==> src/rtl/sync_fifo_ctrl_pkg.sv <==
// ============================================================================
// sync_fifo_ctrl_pkg
// Shared types for the sync_mem FIFO pointer/handshake controller.
// Revision: 1.0
// ============================================================================
`default_nettype none

package sync_fifo_ctrl_pkg;

  // {push_fire, pop_fire} decoded into the per-cycle occupancy operation.
  typedef enum logic [1:0] {
    OP_IDLE = 2'b00,
    OP_POP  = 2'b01,
    OP_PUSH = 2'b10,
    OP_BOTH = 2'b11
  } fifo_op_e;

endpackage

`default_nettype wire

==> src/rtl/sync_fifo_ctrl.sv <==
// ============================================================================
// sync_fifo_ctrl
// Pointer, count and valid-flag controller that runs a 2-port sync_mem as a FIFO.
// Revision: 1.0
// ============================================================================
`default_nettype none

module sync_fifo_ctrl
  import sync_fifo_ctrl_pkg::*;
#(
  parameter int DEPTH = 4,
  parameter int WIDTH = 4
) (
  input  logic             clock,
  input  logic             reset,
  input  logic             in_valid,
  output logic             in_ready,
  input  logic [WIDTH-1:0] in_data,
  output logic             out_valid,
  input  logic             out_ready,
  output logic [WIDTH-1:0] out_data,
  output logic             mem_writeEnable0,
  output logic [WIDTH-1:0] mem_writeData0,
  output logic [DEPTH-1:0] mem_address0,
  output logic             mem_writeEnable1,
  output logic [WIDTH-1:0] mem_writeData1,
  output logic [DEPTH-1:0] mem_address1,
  input  logic [WIDTH-1:0] mem_readData1,
  output logic [DEPTH:0]   count,
  output logic             full,
  output logic             empty
);

  localparam int CAPACITY = 2 ** DEPTH;
  localparam logic [DEPTH:0] c_capacity = (DEPTH + 1)'(CAPACITY);

  logic [DEPTH-1:0] r_wr_ptr;
  logic [DEPTH-1:0] r_rd_ptr;
  logic [DEPTH:0]   r_count;
  logic             r_full;
  logic             r_empty;
  logic             r_out_valid;

  logic             w_push_fire;
  logic             w_pop_fire;
  logic [DEPTH-1:0] w_rd_ptr_next;
  logic [DEPTH:0]   w_count_next;
  logic             w_out_valid_next;
  fifo_op_e         w_op;

  assign w_push_fire   = in_valid && !r_full;
  assign w_pop_fire    = r_out_valid && out_ready;
  assign w_rd_ptr_next = r_rd_ptr + DEPTH'(w_pop_fire);
  assign w_op          = fifo_op_e'({w_push_fire, w_pop_fire});

  always_comb begin
    w_count_next = r_count;
    case (w_op)
      OP_PUSH: w_count_next = r_count + (DEPTH + 1)'(1);
      OP_POP:  w_count_next = r_count - (DEPTH + 1)'(1);
      default: w_count_next = r_count;
    endcase
  end

  // sync_mem returns old data when the head slot is written at the same edge
  // it is read, so hold off valid for one cycle and re-read it afterwards.
  assign w_out_valid_next = (w_count_next != '0) &&
                            !(w_push_fire && (w_rd_ptr_next == r_wr_ptr));

  always_ff @(posedge clock) begin
    if (reset) begin
      r_wr_ptr    <= '0;
      r_rd_ptr    <= '0;
      r_count     <= '0;
      r_full      <= 1'b0;
      r_empty     <= 1'b1;
      r_out_valid <= 1'b0;
    end else begin
      if (w_push_fire) begin
        r_wr_ptr <= r_wr_ptr + DEPTH'(1);
      end
      r_rd_ptr    <= w_rd_ptr_next;
      r_count     <= w_count_next;
      r_full      <= (w_count_next == c_capacity);
      r_empty     <= (w_count_next == '0);
      r_out_valid <= w_out_valid_next;
    end
  end

  assign in_ready         = !r_full;
  assign out_valid        = r_out_valid;
  assign out_data         = mem_readData1;
  assign count            = r_count;
  assign full             = r_full;
  assign empty            = r_empty;

  assign mem_writeEnable0 = w_push_fire;
  assign mem_address0     = r_wr_ptr;
  assign mem_writeData0   = in_data;

  // Port 1 addresses the next head so readData1 is already current after a pop.
  assign mem_writeEnable1 = 1'b0;
  assign mem_writeData1   = '0;
  assign mem_address1     = w_rd_ptr_next;

endmodule

`default_nettype wire

==> config.mk <==
export PLATFORM = ihp-sg13g2
export DESIGN_NAME = sync_fifo_ctrl
export DESIGN_NICKNAME = d
export VERILOG_FILES = /design/src/rtl/sync_fifo_ctrl_pkg.sv /design/src/rtl/sync_fifo_ctrl.sv
export SDC_FILE = /design/constraint.sdc
export NUM_CORES = 1
export LEC_CHECK = 0
export ABC_AREA = 1
export ABC_CLOCK_PERIOD_IN_PS = 1250
export BUFFER_PORTS_ARGS = -buffer_cell sg13g2_buf_1
export CORE_UTILIZATION = 26
export DETAILED_ROUTE_END_ITERATION = 16
export SETUP_SLACK_MARGIN = 0.15
export SLEW_MARGIN = 30
export SYNTH_ARGS = -nofsm -noshare
export SYNTH_HDL_FRONTEND = slang
export SYNTH_SLANG_ARGS = --single-unit
==> constraint.sdc <==
create_clock -name clock -period 1.25 [get_ports clock]
set_input_delay 0.25 -clock clock [delete_from_list [all_inputs] [get_ports clock]]
set_output_delay 0.25 -clock clock [all_outputs]
set_load 0.01 [all_outputs]
==> ihp-sg13g2_excerpts/config.mk <==
# Excerpt of ihp-sg13g2/config.mk
# The design's config.mk overrides what is set with ?=.
export DONT_USE_CELLS += \
sg13g2_lgcp_1 \
sg13g2_sighold \
sg13g2_slgcp_1 \
sg13g2_dfrbp_2
export IO_PLACER_V ?= Metal2
export IO_PLACER_H ?= Metal3
export MIN_ROUTING_LAYER    ?= Metal2
export MAX_ROUTING_LAYER    ?= Metal5
==> ihp-sg13g2_excerpts/tech.lef <==
# Excerpt of ihp-sg13g2/lef/sg13g2_tech.lef
LAYER Metal1
  TYPE ROUTING ;
  DIRECTION HORIZONTAL ;
  PITCH 0.42 ;
  WIDTH 0.16 ;
END Metal1
LAYER Metal2
  TYPE ROUTING ;
  DIRECTION VERTICAL ;
  PITCH 0.48 ;
  WIDTH 0.20 ;
END Metal2
LAYER Metal3
  TYPE ROUTING ;
  DIRECTION HORIZONTAL ;
  PITCH 0.42 ;
  WIDTH 0.20 ;
END Metal3
LAYER Metal4
  TYPE ROUTING ;
  DIRECTION VERTICAL ;
  PITCH 0.48 ;
  WIDTH 0.20 ;
END Metal4
LAYER Metal5
  TYPE ROUTING ;
  DIRECTION HORIZONTAL ;
  PITCH 0.42 ;
  WIDTH 0.20 ;
END Metal5
# Excerpt of ihp-sg13g2/lef/sg13g2_stdcell.lef
SITE CoreSite
  CLASS CORE ;
  SIZE 0.48 BY 3.78 ;
END CoreSite
==> ihp-sg13g2_excerpts/setRC.tcl <==
# Excerpt of ihp-sg13g2/setRC.tcl
# kohm/um and pF/um, for estimates until the routed wires are extracted.
set_layer_rc -layer Metal2 -resistance 2.53519E-03 -capacitance 1.69121E-04
set_layer_rc -layer Metal3 -resistance 1.54329E-03 -capacitance 1.82832E-04
set_layer_rc -layer Metal4 -resistance 6.31424E-04 -capacitance 1.66454E-04
set_layer_rc -layer Metal5 -resistance 6.84051E-04 -capacitance 8.57431E-05
set_wire_rc -signal -resistance 2.07259E-03 -capacitance 1.73072E-04
set_wire_rc -clock -resistance 2.48603E-03 -capacitance 1.44812E-04
==> ihp-sg13g2_excerpts/cells.lib <==
/* An excerpt, not the whole library; the values are those that the flow read. It holds, for a
   selection of cell families, the type with the most instances after synthesis (run 1). It also
   covers part of the worst setup path after synthesis (run 1). Some of that path's arcs have their
   delay table, in full. Everything else is left out. */
/* ihp-sg13g2/lib/sg13g2_stdcell_typ_1p20V_25C.lib */
library (sg13g2_stdcell_typ_1p20V_25C) {
  delay_model : table_lookup;
  capacitive_load_unit (1,pf);
  leakage_power_unit : "1pW";
  time_unit : "1ns";
  voltage_unit : "1V";
  input_threshold_pct_fall : 50;
  input_threshold_pct_rise : 50;
  nom_temperature : 25;
  nom_voltage : 1.2;
  output_threshold_pct_fall : 50;
  output_threshold_pct_rise : 50;
  slew_lower_threshold_pct_fall : 20;
  slew_lower_threshold_pct_rise : 20;
  slew_upper_threshold_pct_fall : 80;
  slew_upper_threshold_pct_rise : 80;
  operating_conditions (sg13g2_stdcell_typ_1p20V_25C) {
    process : 1;
    temperature : 25;
    voltage : 1.2;
  }
  lu_table_template (TIMING_DELAY_7x7ds1) {
    variable_1 : input_net_transition;
    variable_2 : total_output_net_capacitance;
  }
  cell (sg13g2_and2_1) {
    area : 9.072;
    pin (X) {
      direction : "output";
      function : "(A*B)";
      timing () {
        related_pin : "B";
        timing_sense : positive_unate;
        timing_type : combinational;
        cell_fall (TIMING_DELAY_7x7ds1) {
          index_1 ("0.0186, 0.0966, 0.174, 0.3294, 0.6408, 1.263, 2.5074");
          index_2 ("0.001, 0.0234, 0.039, 0.0648, 0.108, 0.18, 0.3");
          values ( \
            "0.0614448, 0.117965, 0.153018, 0.210706, 0.306659, 0.466508, 0.732921", \
            "0.0973659, 0.155017, 0.190214, 0.247848, 0.344, 0.503835, 0.770086", \
            "0.120862, 0.179861, 0.215178, 0.272913, 0.36892, 0.528953, 0.795142", \
            "0.154212, 0.216689, 0.252002, 0.309939, 0.406068, 0.566132, 0.832455", \
            "0.199945, 0.269128, 0.304506, 0.362277, 0.458214, 0.618285, 0.88465", \
            "0.256306, 0.336777, 0.373573, 0.431159, 0.526749, 0.68673, 0.952606", \
            "0.325908, 0.424188, 0.463893, 0.524454, 0.62005, 0.77953, 1.04597" \
          );
        }
      }
    }
    pin (A) {
      direction : "input";
      capacitance : 0.00254256;
    }
    pin (B) {
      direction : "input";
      capacitance : 0.00253612;
    }
  }
  cell (sg13g2_buf_1) {
    area : 7.2576;
    cell_leakage_power : 110.317;
    pin (X) {
      direction : "output";
      function : "A";
    }
    pin (A) {
      direction : "input";
      capacitance : 0.00226339;
    }
  }
  cell (sg13g2_dfrbpq_1) {
    area : 48.9888;
    cell_leakage_power : 510.516;
    pin (Q) {
      direction : "output";
      function : "IQ";
    }
    pin (CLK) {
      direction : "input";
      capacitance : 0.00276968;
    }
    pin (D) {
      direction : "input";
      capacitance : 0.00141962;
    }
    pin (RESET_B) {
      direction : "input";
      capacitance : 0.00508666;
    }
    ff (IQ,IQN) {
      clear : "RESET_B'";
      clocked_on : "CLK";
      next_state : "D";
    }
  }
  cell (sg13g2_inv_1) {
    area : 5.4432;
    cell_leakage_power : 63.0032;
    pin (Y) {
      direction : "output";
      function : "!(A)";
    }
    pin (A) {
      direction : "input";
      capacitance : 0.00286745;
    }
  }
  cell (sg13g2_nand2_1) {
    area : 7.2576;
    cell_leakage_power : 81.2456;
    pin (Y) {
      direction : "output";
      function : "!(A*B)";
    }
    pin (A) {
      direction : "input";
      capacitance : 0.00288593;
    }
    pin (B) {
      direction : "input";
      capacitance : 0.00297812;
    }
  }
  cell (sg13g2_nand3_1) {
    area : 9.072;
    pin (Y) {
      direction : "output";
      function : "!(A*B*C)";
      timing () {
        related_pin : "A";
        timing_sense : negative_unate;
        timing_type : combinational;
        cell_rise (TIMING_DELAY_7x7ds1) {
          index_1 ("0.0186, 0.0966, 0.174, 0.3294, 0.6408, 1.263, 2.5074");
          index_2 ("0.001, 0.0234, 0.039, 0.0648, 0.108, 0.18, 0.3");
          values ( \
            "0.0256186, 0.0893872, 0.132626, 0.204086, 0.323584, 0.523091, 0.854981", \
            "0.0492942, 0.132368, 0.176997, 0.248766, 0.368561, 0.568178, 0.900278", \
            "0.0610425, 0.166523, 0.216295, 0.290763, 0.410918, 0.610094, 0.942383", \
            "0.0764684, 0.219743, 0.282208, 0.3685, 0.496372, 0.6983, 1.03041", \
            "0.093772, 0.296743, 0.380926, 0.493789, 0.64748, 0.868578, 1.20932", \
            "0.109851, 0.394886, 0.516224, 0.669968, 0.874703, 1.14801, 1.53438", \
            "0.116703, 0.512206, 0.685813, 0.909425, 1.19502, 1.56868, 2.06045" \
          );
        }
      }
    }
    pin (A) {
      direction : "input";
      capacitance : 0.00287977;
    }
    pin (B) {
      direction : "input";
      capacitance : 0.00300949;
    }
    pin (C) {
      direction : "input";
      capacitance : 0.00297917;
    }
  }
  cell (sg13g2_nor2_1) {
    area : 7.2576;
    cell_leakage_power : 82.9235;
    pin (Y) {
      direction : "output";
      function : "!(A+B)";
    }
    pin (A) {
      direction : "input";
      capacitance : 0.00304068;
    }
    pin (B) {
      direction : "input";
      capacitance : 0.00291906;
    }
  }
}
Use of the excerpt's cells after synthesis (run 1)
instances and area
  cell                           count  total area (sq um)
  inv_1                          17     92.5
  dfrbpq_1                       16     783.8
  nand2_1                        16     116.1
  buf_1                          13     94.3
  nor2_1                         13     94.3
  nand3_1                        7      63.5
  and2_1                         4      36.3
  types not in the excerpt (18)  50     535.2
  total                          136    1816.2

Worst setup path after synthesis (run 1), arc by arc
OpenSTA, ideal clock, no wires.

start of the path
  kind = input port to flip-flop
  arrival at the input port = 0.2500 ns

arc by arc
  cell     timing arc  transitions   input slew (ns)  load (pF)  cell delay (ns)  arrival at the output (ns)
  nand2_2  B -> Y      rise -> fall  0.0000           0.0193     0.0665           0.3165
  inv_2    A -> Y      fall -> rise  0.0762           0.0087     0.0440           0.3605
  nand2_2  A -> Y      rise -> fall  0.0356           0.0222     0.0809           0.4413
  nor2_2   B -> Y      fall -> rise  0.0784           0.0122     0.0859           0.5273
  a21oi_2  B1 -> Y     rise -> fall  0.0765           0.0140     0.0554           0.5827
  nor2b_2  A -> Y      fall -> rise  0.0667           0.0087     0.0678           0.6505
  nand2_2  A -> Y      rise -> fall  0.0618           0.0055     0.0503           0.7008
  nand2_2  A -> Y      fall -> rise  0.0369           0.0057     0.0322           0.7330
  nand2_2  A -> Y      rise -> fall  0.0326           0.0057     0.0422           0.7752
  nand3_1  A -> Y      fall -> rise  0.0400           0.0031     0.0386           0.8138
  nand3_1  B -> Y      rise -> fall  0.0501           0.0112     0.1266           0.9404
  and2_1   B -> X      fall -> fall  0.1169           0.0014     0.1046           1.0451

at the end point
  arrival time = 1.0451 ns
  data required time = 1.1324 ns
  path slack = 0.0874 ns

==> results of run 1 <==
flip-flops by register name, summed over array words and instances (netlist names):
name and count:
full 1, mem_address0 4, r_rd_ptr 4, count 5
empty 1, out_valid 1
what timing repair did:
item / CTS / global route
gates cloned: 0 / 0
pin swaps: 4 / 9
setup buffers: 7 / 6
setup endpoints to repair: 9 / 11
gates resized for setup: 11 / 9
worst max path at each step:
stage	startpoint	endpoint	slack, ps	cells after the start
2_1_floorplan	out_ready	empty$_SDFF_PP1_	100	12
3_3_place_gp	out_ready	out_valid$_SDFF_PP0_	-70	13
3_5_place_dp	out_ready	empty$_SDFF_PP1_	-90	13
4_1_cts	out_valid$_SDFF_PP0_	mem_address1[1]	40	6
5_1_grt	full$_SDFF_PP0_	empty$_SDFF_PP1_	-80	14
6_report	out_valid$_SDFF_PP0_	mem_address1[2]	20	7
layout by cell type, fill, tap and decap left out, drive strengths merged:
| cell type | instances |
|---|---|
| nor2b | 7 |
| buf | 63 |
| nor4 | 1 |
| nand3 | 7 |
| nand4 | 1 |
| xor2 | 4 |
| inv | 19 |
| tielo | 5 |
| a21oi | 7 |
| nor2 | 17 |
| nand2 | 24 |
| xnor2 | 3 |
| nor3 | 4 |
| dfrbpq | 16 |
| and2 | 4 |
| tiehi | 16 |
| o21ai | 6 |
stage by stage:
step	hold WS (ps)	worst slack (ps)	cell area (sq um)	util, %
finish	336.4	18.24	2410	36.55
global route	360.8	-83.93	2410	36.55
detailed placement	331.8	-93.03	2172	32.95
CTS	342.4	39.84	2332	35.37
floorplan	326.4	96.64	1954	-
global placement	319.4	-72.12	2172	32.95
cells by family after synthesis:
kind of cell	count (synthesis)
other	2
buffers and inverters	33
DFF	16
and+or+nand+nor	65
xor gates and xnor gates	7
AOI/OAI and AO/OA	13
area by class of cell:
| class | instances | area, sq um | area share (%) |
|---|---|---|---|
| clock buffer | 5 | 72.58 | 3.012 |
| inverter | 19 | 112.5 | 4.669 |
| multi-input combinational | 85 | 831.0 | 34.49 |
| sequential | 16 | 787.5 | 32.68 |
| tie | 21 | 152.4 | 6.325 |
| timing repair buffer | 58 | 453.6 | 18.83 |
routing by layer:
| layer | wire [um] | vias up |
|---|---|---|
| Metal5 | 0 | - |
| Metal4 | 30 | 0 |
| Metal3 | 1525 | 8 |
| Metal2 | 1885 | 354 |
| Metal1 | - | 533 |
worst register-to-register path: stages (launching register included):
cell and delay (ps):
dfrbpq_2 210, inv_4 30, nand2_2 50, nand2_2 110, nor2_2 110, a21oi_2 70, nor2b_2 70, nand2_2 60
nand2_2 40, nand2_2 50, nand3_1 40, nand3_1 110, buf_2 110, a21oi_1 60
power by group through the flow:
stage	Clock [mW]	Sequential [mW]	Combinational, mW
after floorplan	0	0.822	0.224
after global placement	0	0.815	0.356
after detailed placement	0	0.816	0.356
after CTS	0.276	0.809	0.381
after global routing	0.291	0.817	0.473
final	0.260	0.810	0.413
==> reports/qor.yml, run 1 <==
max_freq_ghz: 0.8118
syn_area_sq_mm: 0.001816
synthCells: 136
hold_buffers: 0
synthFlopType: "dfrbpq_1"
slowest_stage: "dfrbpq_2"
critPathKind: "flip-flop to output pin"
grt_pass1_vias: 975
ir_worst_vdd_uv: 4433
p_leak_nw: 269.2
cp_cell_sequence: "nand2_2, buf_1, nor2b_2, nand3_1, nor2b_2, buf_2, buf_2"
ys_warn_count: 1
synth_area_leader_cell: "dfrbpq_1"
drc: 0
p_per_area_mw_per_mm2: 615.6
internal-power_mw: 1.120
synth_comb_area_leader: "simple AND/OR/NAND/NOR gates"
endpoint_kind: "output pin"
metal3_usage_pct: 6.327
use_metal4_pct: 0
r2r_setup_slack_ps: 20
crit_buf_inv: 3
wl_per_cell_um: 16.87
core-area_sq_mm: 0.006592
num_rows: 21
portBuffers: 21
synth-seq-cells: 16
synthTopCellsByArea: "dfrbpq_1 (43%), nand2_1 (6.4%), buf_1 (5.2%)"
rsz0062_at_grt: "true"
via_count: 895
ios: 43
cp_max_fo: 3
pwr-share-comb_pct: 27.8
period_share_pct: 98.54
gp_congestion: 0.4952
synth.yosys.seq_area_share_pct: 43.16
p_total_mw: 1.483
synth_compound_area_share_pct: 6.793
min-delay-start: "mem_address0[2]$_SDFFE_PP0P_"
min_path_type: "flip-flop to flip-flop"
top_usage_layer: "Metal2"
p_switching_uw: 363.1
fin_cells: 204
fillers: 450
cts_tree: "built"
min_period_ps: 1232
n_tap_cell: 0
vias_per_cell: 4.387
worst-r2r-cell-count: 13
grt_max_degree: 9
syn_area_per_cell_sq_um: 13.35
drv_cap: 0
yosysMostFrequentCell: "inv_1"
tns_ps: 0
overflow: 0
slew_viol_final: 0
setup_violations: 0
synth_top_area_share_pct: 43.16
synthTopCellsByCount: "inv_1 (17), dfrbpq_1 (16), nand2_1 (16)"
die_w_um: 118.6
clockBufferDepth: 2
drive_gt1_share_pct: 20.59
regToRegEndpoint: "out_valid$_SDFF_PP0_"
clock_skew_ps: 2.658
fp.dieH_um: 118.6
areaGrowthSynthToFinish_pct: 32.67
n_antenna_cell: 0
hold-path-cell-count: 1
cts.reportedPaths.clkPinSlew_ps: 30
dieArea_sq_mm: 0.01406
grtUsageTotal_pct: 3.748
start_util_pct: 27.55
crit-reg2reg-launch: "full$_SDFF_PP0_"
grt_first_pass_wirelength_um: 5695
cpPeakStageDelay_ps: 190
finalWirelength_um: 3441
dpl.hpwl_um: 2750
switching_share_pct: 24.48
drtIter0Drc: 22
cts_buffers: 5
worstPathArrival_ps: 980
status: "complete, no violations"
hold_viol: 0
insertion_delay_ps: 180
num-nets-final: 218
worstMarginPinSlew_ps: 160.9
use_metal2_pct: 8.977
antenna_found_initial: 0
synthXorXnorAreaFrac_pct: 5.594
drv_fanout: 0
critPathTopFamily: "simple AND/OR/NAND/NOR gates"
yosysUniqueCellTypes: 25
critical_path_required_ps: 1000
post-place-cells: 186
yosys.area_share.simple_pct: 31.57
min_to: "mem_address0[2]$_SDFFE_PP0P_"
p_seq_share_pct: 54.6
relSlewSlack_pct: 93.58
synth.area.mux_share_pct: 0
clkSinkCount: 16
clockPowerShare_pct: 17.5
drt_first_pass_iters: 4
cp-start-kind: "flip-flop"
ant_nets: 0
root_buffer: "buf_4"
htreeDepth: 2
(Power assumes the default switching activity.)
==> run 2, diff against run 1 <==
--- a/config.mk
+++ b/config.mk
@@ -10,7 +10,7 @@
 export BUFFER_PORTS_ARGS = -buffer_cell sg13g2_buf_1
 export CORE_UTILIZATION = 26
 export DETAILED_ROUTE_END_ITERATION = 16
-export SETUP_SLACK_MARGIN = 0.15
+export SETUP_SLACK_MARGIN = 0.5
 export SLEW_MARGIN = 30
 export SYNTH_ARGS = -nofsm -noshare
 export SYNTH_HDL_FRONTEND = slang
==> reports/qor.yml, run 2 (synthesis gave the netlist of run 1 again) <==
num-nets-final: 236  # +8.3%
finalWirelength_um: 4165  # +21%
cp_common_cell: "nand2_2"
cts_tree: "built"
drtIter0Drc: 71  # +220%
grt_first_pass_wirelength_um: 6098  # +7.1%
layout_setup_ws_ps: -67.67  # -85.91 ps
critical_path_required_ps: 1320  # +320 ps
place_area_sq_mm: 0.002170  # about the same
largest_reg_flops: 5  # unchanged
period_share_pct: 105.4  # +6.9 points
ir_worst_vdd_uv: 7466  # +68%
tns_ps: -233.5  # -233.5 ps
core-area_sq_mm: 0.006592  # unchanged
via_count: 1023  # +14%
clockBufferDepth: 2  # unchanged
overflow: 0  # unchanged
areaGrowthSynthToFinish_pct: 55.24
slowest_stage: "dfrbpq_2"
p_leak_nw: 248.9  # -7.6%
drc: 0  # unchanged
regArea_sq_um: 803.8  # +2.1%
hold_viol: 0  # unchanged
violations: "negative setup slack"
die_w_um: 118.6  # unchanged
fillers: 443  # -1.6%
critPathTopFamily: "simple AND/OR/NAND/NOR gates"
num_rows: 21  # unchanged
htreeDepth: 2  # unchanged
vias_per_cell: 4.608  # +5.0%
cpPeakStageDelay_ps: 190  # about the same
critPathKind: "flip-flop to flip-flop"
hold_ws_ps: 322.4  # -14.06 ps
cp_max_fo: 5  # +2
worstMarginPinSlew_ps: 225.8  # +64.80 ps
multiInputGateArea_sq_um: 885.4  # +6.6%
antenna_found_initial: 0  # unchanged
min_path_type: "flip-flop to flip-flop"
portBuffers: 21  # unchanged
dpl.hpwl_um: 2805  # +2.0%
drt_first_pass_iters: 4  # unchanged
setup_violations: 6  # +6
start_util_pct: 27.55  # unchanged
n_tap_cell: 0  # unchanged
rsz0062_at_grt: "true"
n_antenna_cell: 0  # unchanged
hold_buffers: 0  # unchanged
crit_buf_inv: 4  # +1
drive_gt1_share_pct: 40.54  # +20 points
grtUsageTotal_pct: 4.041  # +0.29 points
most-common-layout-cells: "buf_1 (43), buf_2 (22), tiehi (16)"
cts_buffers: 5  # unchanged
grt_max_degree: 9  # unchanged
min_period_ps: 1318  # +85.91 ps
status: "complete, but fails checks"
wl_per_cell_um: 18.76  # +11%
ios: 43  # unchanged
root_buffer: "buf_4"
drv_fanout: 0  # unchanged
worstPathArrival_ps: 1380  # +400 ps
fin_cells: 222  # +8.8%
relSlewSlack_pct: 91.00  # -2.6 points
cts.reportedPaths.clkPinSlew_ps: 40  # about the same
dieArea_sq_mm: 0.01406  # unchanged
p_per_area_mw_per_mm2: 574.8  # -6.6%
endpoint_kind: "flip-flop"
layout_commonest_cell: "buf_1"
grt_pass1_vias: 1009  # +3.5%
p_total_mw: 1.621  # +9.3%
slew_viol_final: 0  # unchanged
insertion_delay_ps: 180  # about the same
drv_cap: 0  # unchanged
clock_skew_ps: 4.021  # +1.363 ps
gp_congestion: 0.4855  # -2.0%
ant_nets: 0  # unchanged
clkSinkCount: 16  # unchanged
post-place-cells: 183  # -1.6%
max_freq_ghz: 0.7589  # -6.5%
cp_cell_sequence: "nand2_2, buf_8, inv_4, nand2_2, buf_1, nor2_1, nor2b_2, nand2_1, inv_1, nor3_2, nor2_1, nor2_2, nand2_2, nand2_2, and2_1"
design_area_sq_mm: 0.002820  # +17%
fp.dieH_um: 118.6  # unchanged
cp-start-kind: "flip-flop"
run 2: area by class of cell:
type	instances	share of cell area, %
Sequential cell	16	28.51
Multi-Input combinational cell	85	31.40
Inverter	19	4.762
Tie cell	21	5.405
Timing Repair Buffer	76	27.35
Clock buffer	5	2.574
run 2: final timing paths:
| kind | from | endpoint | slack, ps | cells after the start |
|---|---|---|---|---|
| worst max-delay path | out_valid$_SDFF_PP0_ | empty$_SDFF_PP1_ | -70 | 15 |
| worst max register to register | out_valid$_SDFF_PP0_ | empty$_SDFF_PP1_ | -70 | 15 |
| worst min-delay path | mem_address0[3]$_SDFFE_PP0P_ | mem_address0[3]$_SDFFE_PP0P_ | 320 | 2 |
| worst min register to register | mem_address0[3]$_SDFFE_PP0P_ | mem_address0[3]$_SDFFE_PP0P_ | 320 | 2 |
run 2: what timing repair did:
item / 4_1_cts / 5_1_grt
endpoints found under the hold margin: 0 / 0
setup endpoints to repair: 28 / 33
gates resized for setup: 38 / 38
cloned: 0 / 0
setup buffers: 17 / 17
pin swaps: 9 / 18
run 2: worst reg2reg max path, stage by stage, from the launching register on:
cell	delay [ps]
dfrbpq_2	190
nand2_2	60
buf_8	80
inv_4	20
nand2_2	80
buf_1	100
nor2_1	120
nor2b_2	70
nand2_1	50
inv_1	40
nor3_2	80
nor2_1	60
nor2_2	60
nand2_2	70
nand2_2	40
and2_1	80
run 2: metal layers:
layer	wire (um)	vias up	global-route usage (%)
Metal1	-	571	-
Metal2	2416	421	10.84
Metal3	1538	31	5.944
Metal4	210	0	0
Metal5	0	-	0
run 2: per-stage QoR:
| step | setup slack (ps) | util (%) |
|---|---|---|
| after floorplan | 97.82 | - |
| after global placement | -93.04 | 32.92 |
| after detailed placement | -111.4 | 32.92 |
| after CTS | 6.471 | 37.71 |
| after global routing | -162.6 | 42.77 |
| final | -67.67 | 42.77 |
run 2: report_power, final:
| part | internal (mW) | switching, mW | total (mW) |
|---|---|---|---|
| Sequential | 0.788 | 0.0345 | 0.823 |
| Clock | 0.146 | 0.119 | 0.266 |
| Combinational | 0.271 | 0.261 | 0.532 |
| Total | 1.21 | 0.415 | 1.62 |
==> run 3, diff against run 2 <==
--- a/config.mk
+++ b/config.mk
@@ -10,6 +10,7 @@
 export BUFFER_PORTS_ARGS = -buffer_cell sg13g2_buf_1
 export CORE_UTILIZATION = 26
 export DETAILED_ROUTE_END_ITERATION = 16
+export RECOVER_POWER = 100
 export SETUP_SLACK_MARGIN = 0.5
 export SLEW_MARGIN = 30
 export SYNTH_ARGS = -nofsm -noshare
==> reports/qor.yml, run 3 (synthesis gave the netlist of run 1 again) <==
rsz0062_at_grt: "true"
overflow: 0  # unchanged
antenna_found_initial: 0  # unchanged
drc: 0  # unchanged
num-nets-final: 236  # unchanged
drt_first_pass_iters: 4  # unchanged
cts_buffers: 5  # unchanged
max_freq_ghz: 0.7489  # -1.3%
grt_pass1_vias: 1009  # unchanged
relSlewSlack_pct: 91.51  # +0.51 points
grt_first_pass_wirelength_um: 6098  # unchanged
die_w_um: 118.6  # unchanged
fin_util_pct: 42.00  # -0.77 points
hold_viol: 0  # unchanged
status: "complete, but fails checks"
endpoint_kind: "flip-flop"
worstMarginPinSlew_ps: 212.9  # -12.87 ps
cts.reportedPaths.clkPinSlew_ps: 40  # about the same
dpl.hpwl_um: 2805  # unchanged
worstPathArrival_ps: 1400  # +20 ps
htreeDepth: 2  # unchanged
clock_skew_ps: 3.841  # -0.1807 ps
wl_metal4_um: 186  # -11%
clkSinkCount: 16  # unchanged
drv_cap: 0  # unchanged
drtIter0Drc: 80  # +13%
portBuffers: 21  # unchanged
largest_reg_flops: 5  # unchanged
dieArea_sq_mm: 0.01406  # unchanged
root_buffer: "buf_4"
p_per_area_mw_per_mm2: 578.8  # +0.70%
crit-reg2reg-launch: "out_valid$_SDFF_PP0_"
cts_tree: "built"
crit_start: "out_valid$_SDFF_PP0_"
slew_viol_final: 0  # unchanged
min_path_type: "flip-flop to flip-flop"
dr_wl_metal3_um: 1569  # +2.0%
maxUsedRoutingLayer: "Metal4"
grt_max_degree: 9  # unchanged
cp_max_fo: 5  # unchanged
finalWirelength_um: 4165  # unchanged
violations: "negative setup slack"
fp.dieH_um: 118.6  # unchanged
layout_commonest_cell: "buf_1"
num_rows: 21  # unchanged
insertion_delay_ps: 180  # about the same
drv_fanout: 0  # unchanged
min-delay-start: "mem_address0[3]$_SDFFE_PP0P_"
layout_setup_ws_ps: -85.25  # -17.58 ps
start_util_pct: 27.55  # unchanged
hold_buffers: 0  # unchanged
core-area_sq_mm: 0.006592  # unchanged
grtUsageTotal_pct: 4.041  # unchanged
most-common-layout-cells: "buf_1 (51), inv_1 (16), tiehi (16)"
p_leak_nw: 249.9  # +0.43%
p_total_mw: 1.603  # -1.1%
gp_congestion: 0.4855  # unchanged
wl_per_cell_um: 18.76  # unchanged
drive_gt1_share_pct: 31.53  # -9.0 points
vias_per_cell: 4.653  # +0.98%
via_count: 1033  # +0.98%
wl_metal2_um: 2410  # -0.25%
period_share_pct: 106.8  # +1.4 points
areaGrowthSynthToFinish_pct: 52.45
ant_nets: 0  # unchanged
critical_path_required_ps: 1320  # about the same
n_antenna_cell: 0  # unchanged
n_tap_cell: 0  # unchanged
min_period_ps: 1335  # +17.58 ps
critPathKind: "flip-flop to flip-flop"
cp-start-kind: "flip-flop"
ios: 43  # unchanged
ir_worst_vdd_uv: 7300  # -2.2%
setup_violations: 7  # +1
clockBufferDepth: 2  # unchanged
## run 3: power breakdown
group / total [mW] / internal [mW] / switching [mW]
clock network: 0.267 / 0.146 / 0.120
logic: 0.518 / 0.260 / 0.258
registers: 0.818 / 0.783 / 0.0343
total: 1.60 / 1.19 / 0.413
## run 3: layer usage
| layer | vias to the layer above | global-route usage, % |
|---|---|---|
| Metal1 | 572 | - |
| Metal2 | 433 | 10.84 |
| Metal3 | 28 | 5.944 |
| Metal4 | 0 | 0 |
| Metal5 | - | 0 |
## run 3: area by class of cell
cell class | count | area [sq um]
Clock buffer | 5 | 72.58
Fill cell | 448 | 3823
Inverter | 19 | 127.0
Multi-Input combinational cell | 85 | 867.3
Sequential cell | 16 | 792.9
Tie cell | 21 | 152.4
Timing Repair Buffer | 76 | 756.6
## run 3: critical path, cell delays in order, from the launching register on
cell      delay, ps
dfrbpq_2        190
nand2_2          60
buf_8            80
inv_4            20
nand2_2          80
buf_1           100
nor2_1          130
nor2b_2          70
nand2_1          60
inv_1            40
nor3_2           80
nor2_1           60
nor2_2           60
nand2_2          70
nand2_2          40
and2_1           80
## run 3: what timing repair did
item                       CTS  global route
setup endpoints to repair   28            33
pin swaps                    9            18
resized for setup           38            38
setup buffers               17            17
cloned                       0             0
## run 3: final timing paths
check                                       to  cells past startpoint  slack (ps)
setup reg to reg              empty$_SDFF_PP1_                     15         -90
hold reg to reg   mem_address0[3]$_SDFFE_PP0P_                      2         330
hold / removal    mem_address0[3]$_SDFFE_PP0P_                      2         330
setup / recovery              empty$_SDFF_PP1_                     15         -90
## run 3: per-stage QoR
step	hold WS, ps	TNS (ps)	setup WS (ps)	cells	instance area (sq um)
3_5_place_dp	323.8	-431.2	-111.4	183	2170
3_3_place_gp	319.4	-303.0	-93.04	183	2170
5_1_grt	373.1	-1056	-162.9	222	2769
2_1_floorplan	326.4	0	97.82	155	1974
6_report	331.6	-343.5	-85.25	222	2769
4_1_cts	336.9	0	6.471	205	2486
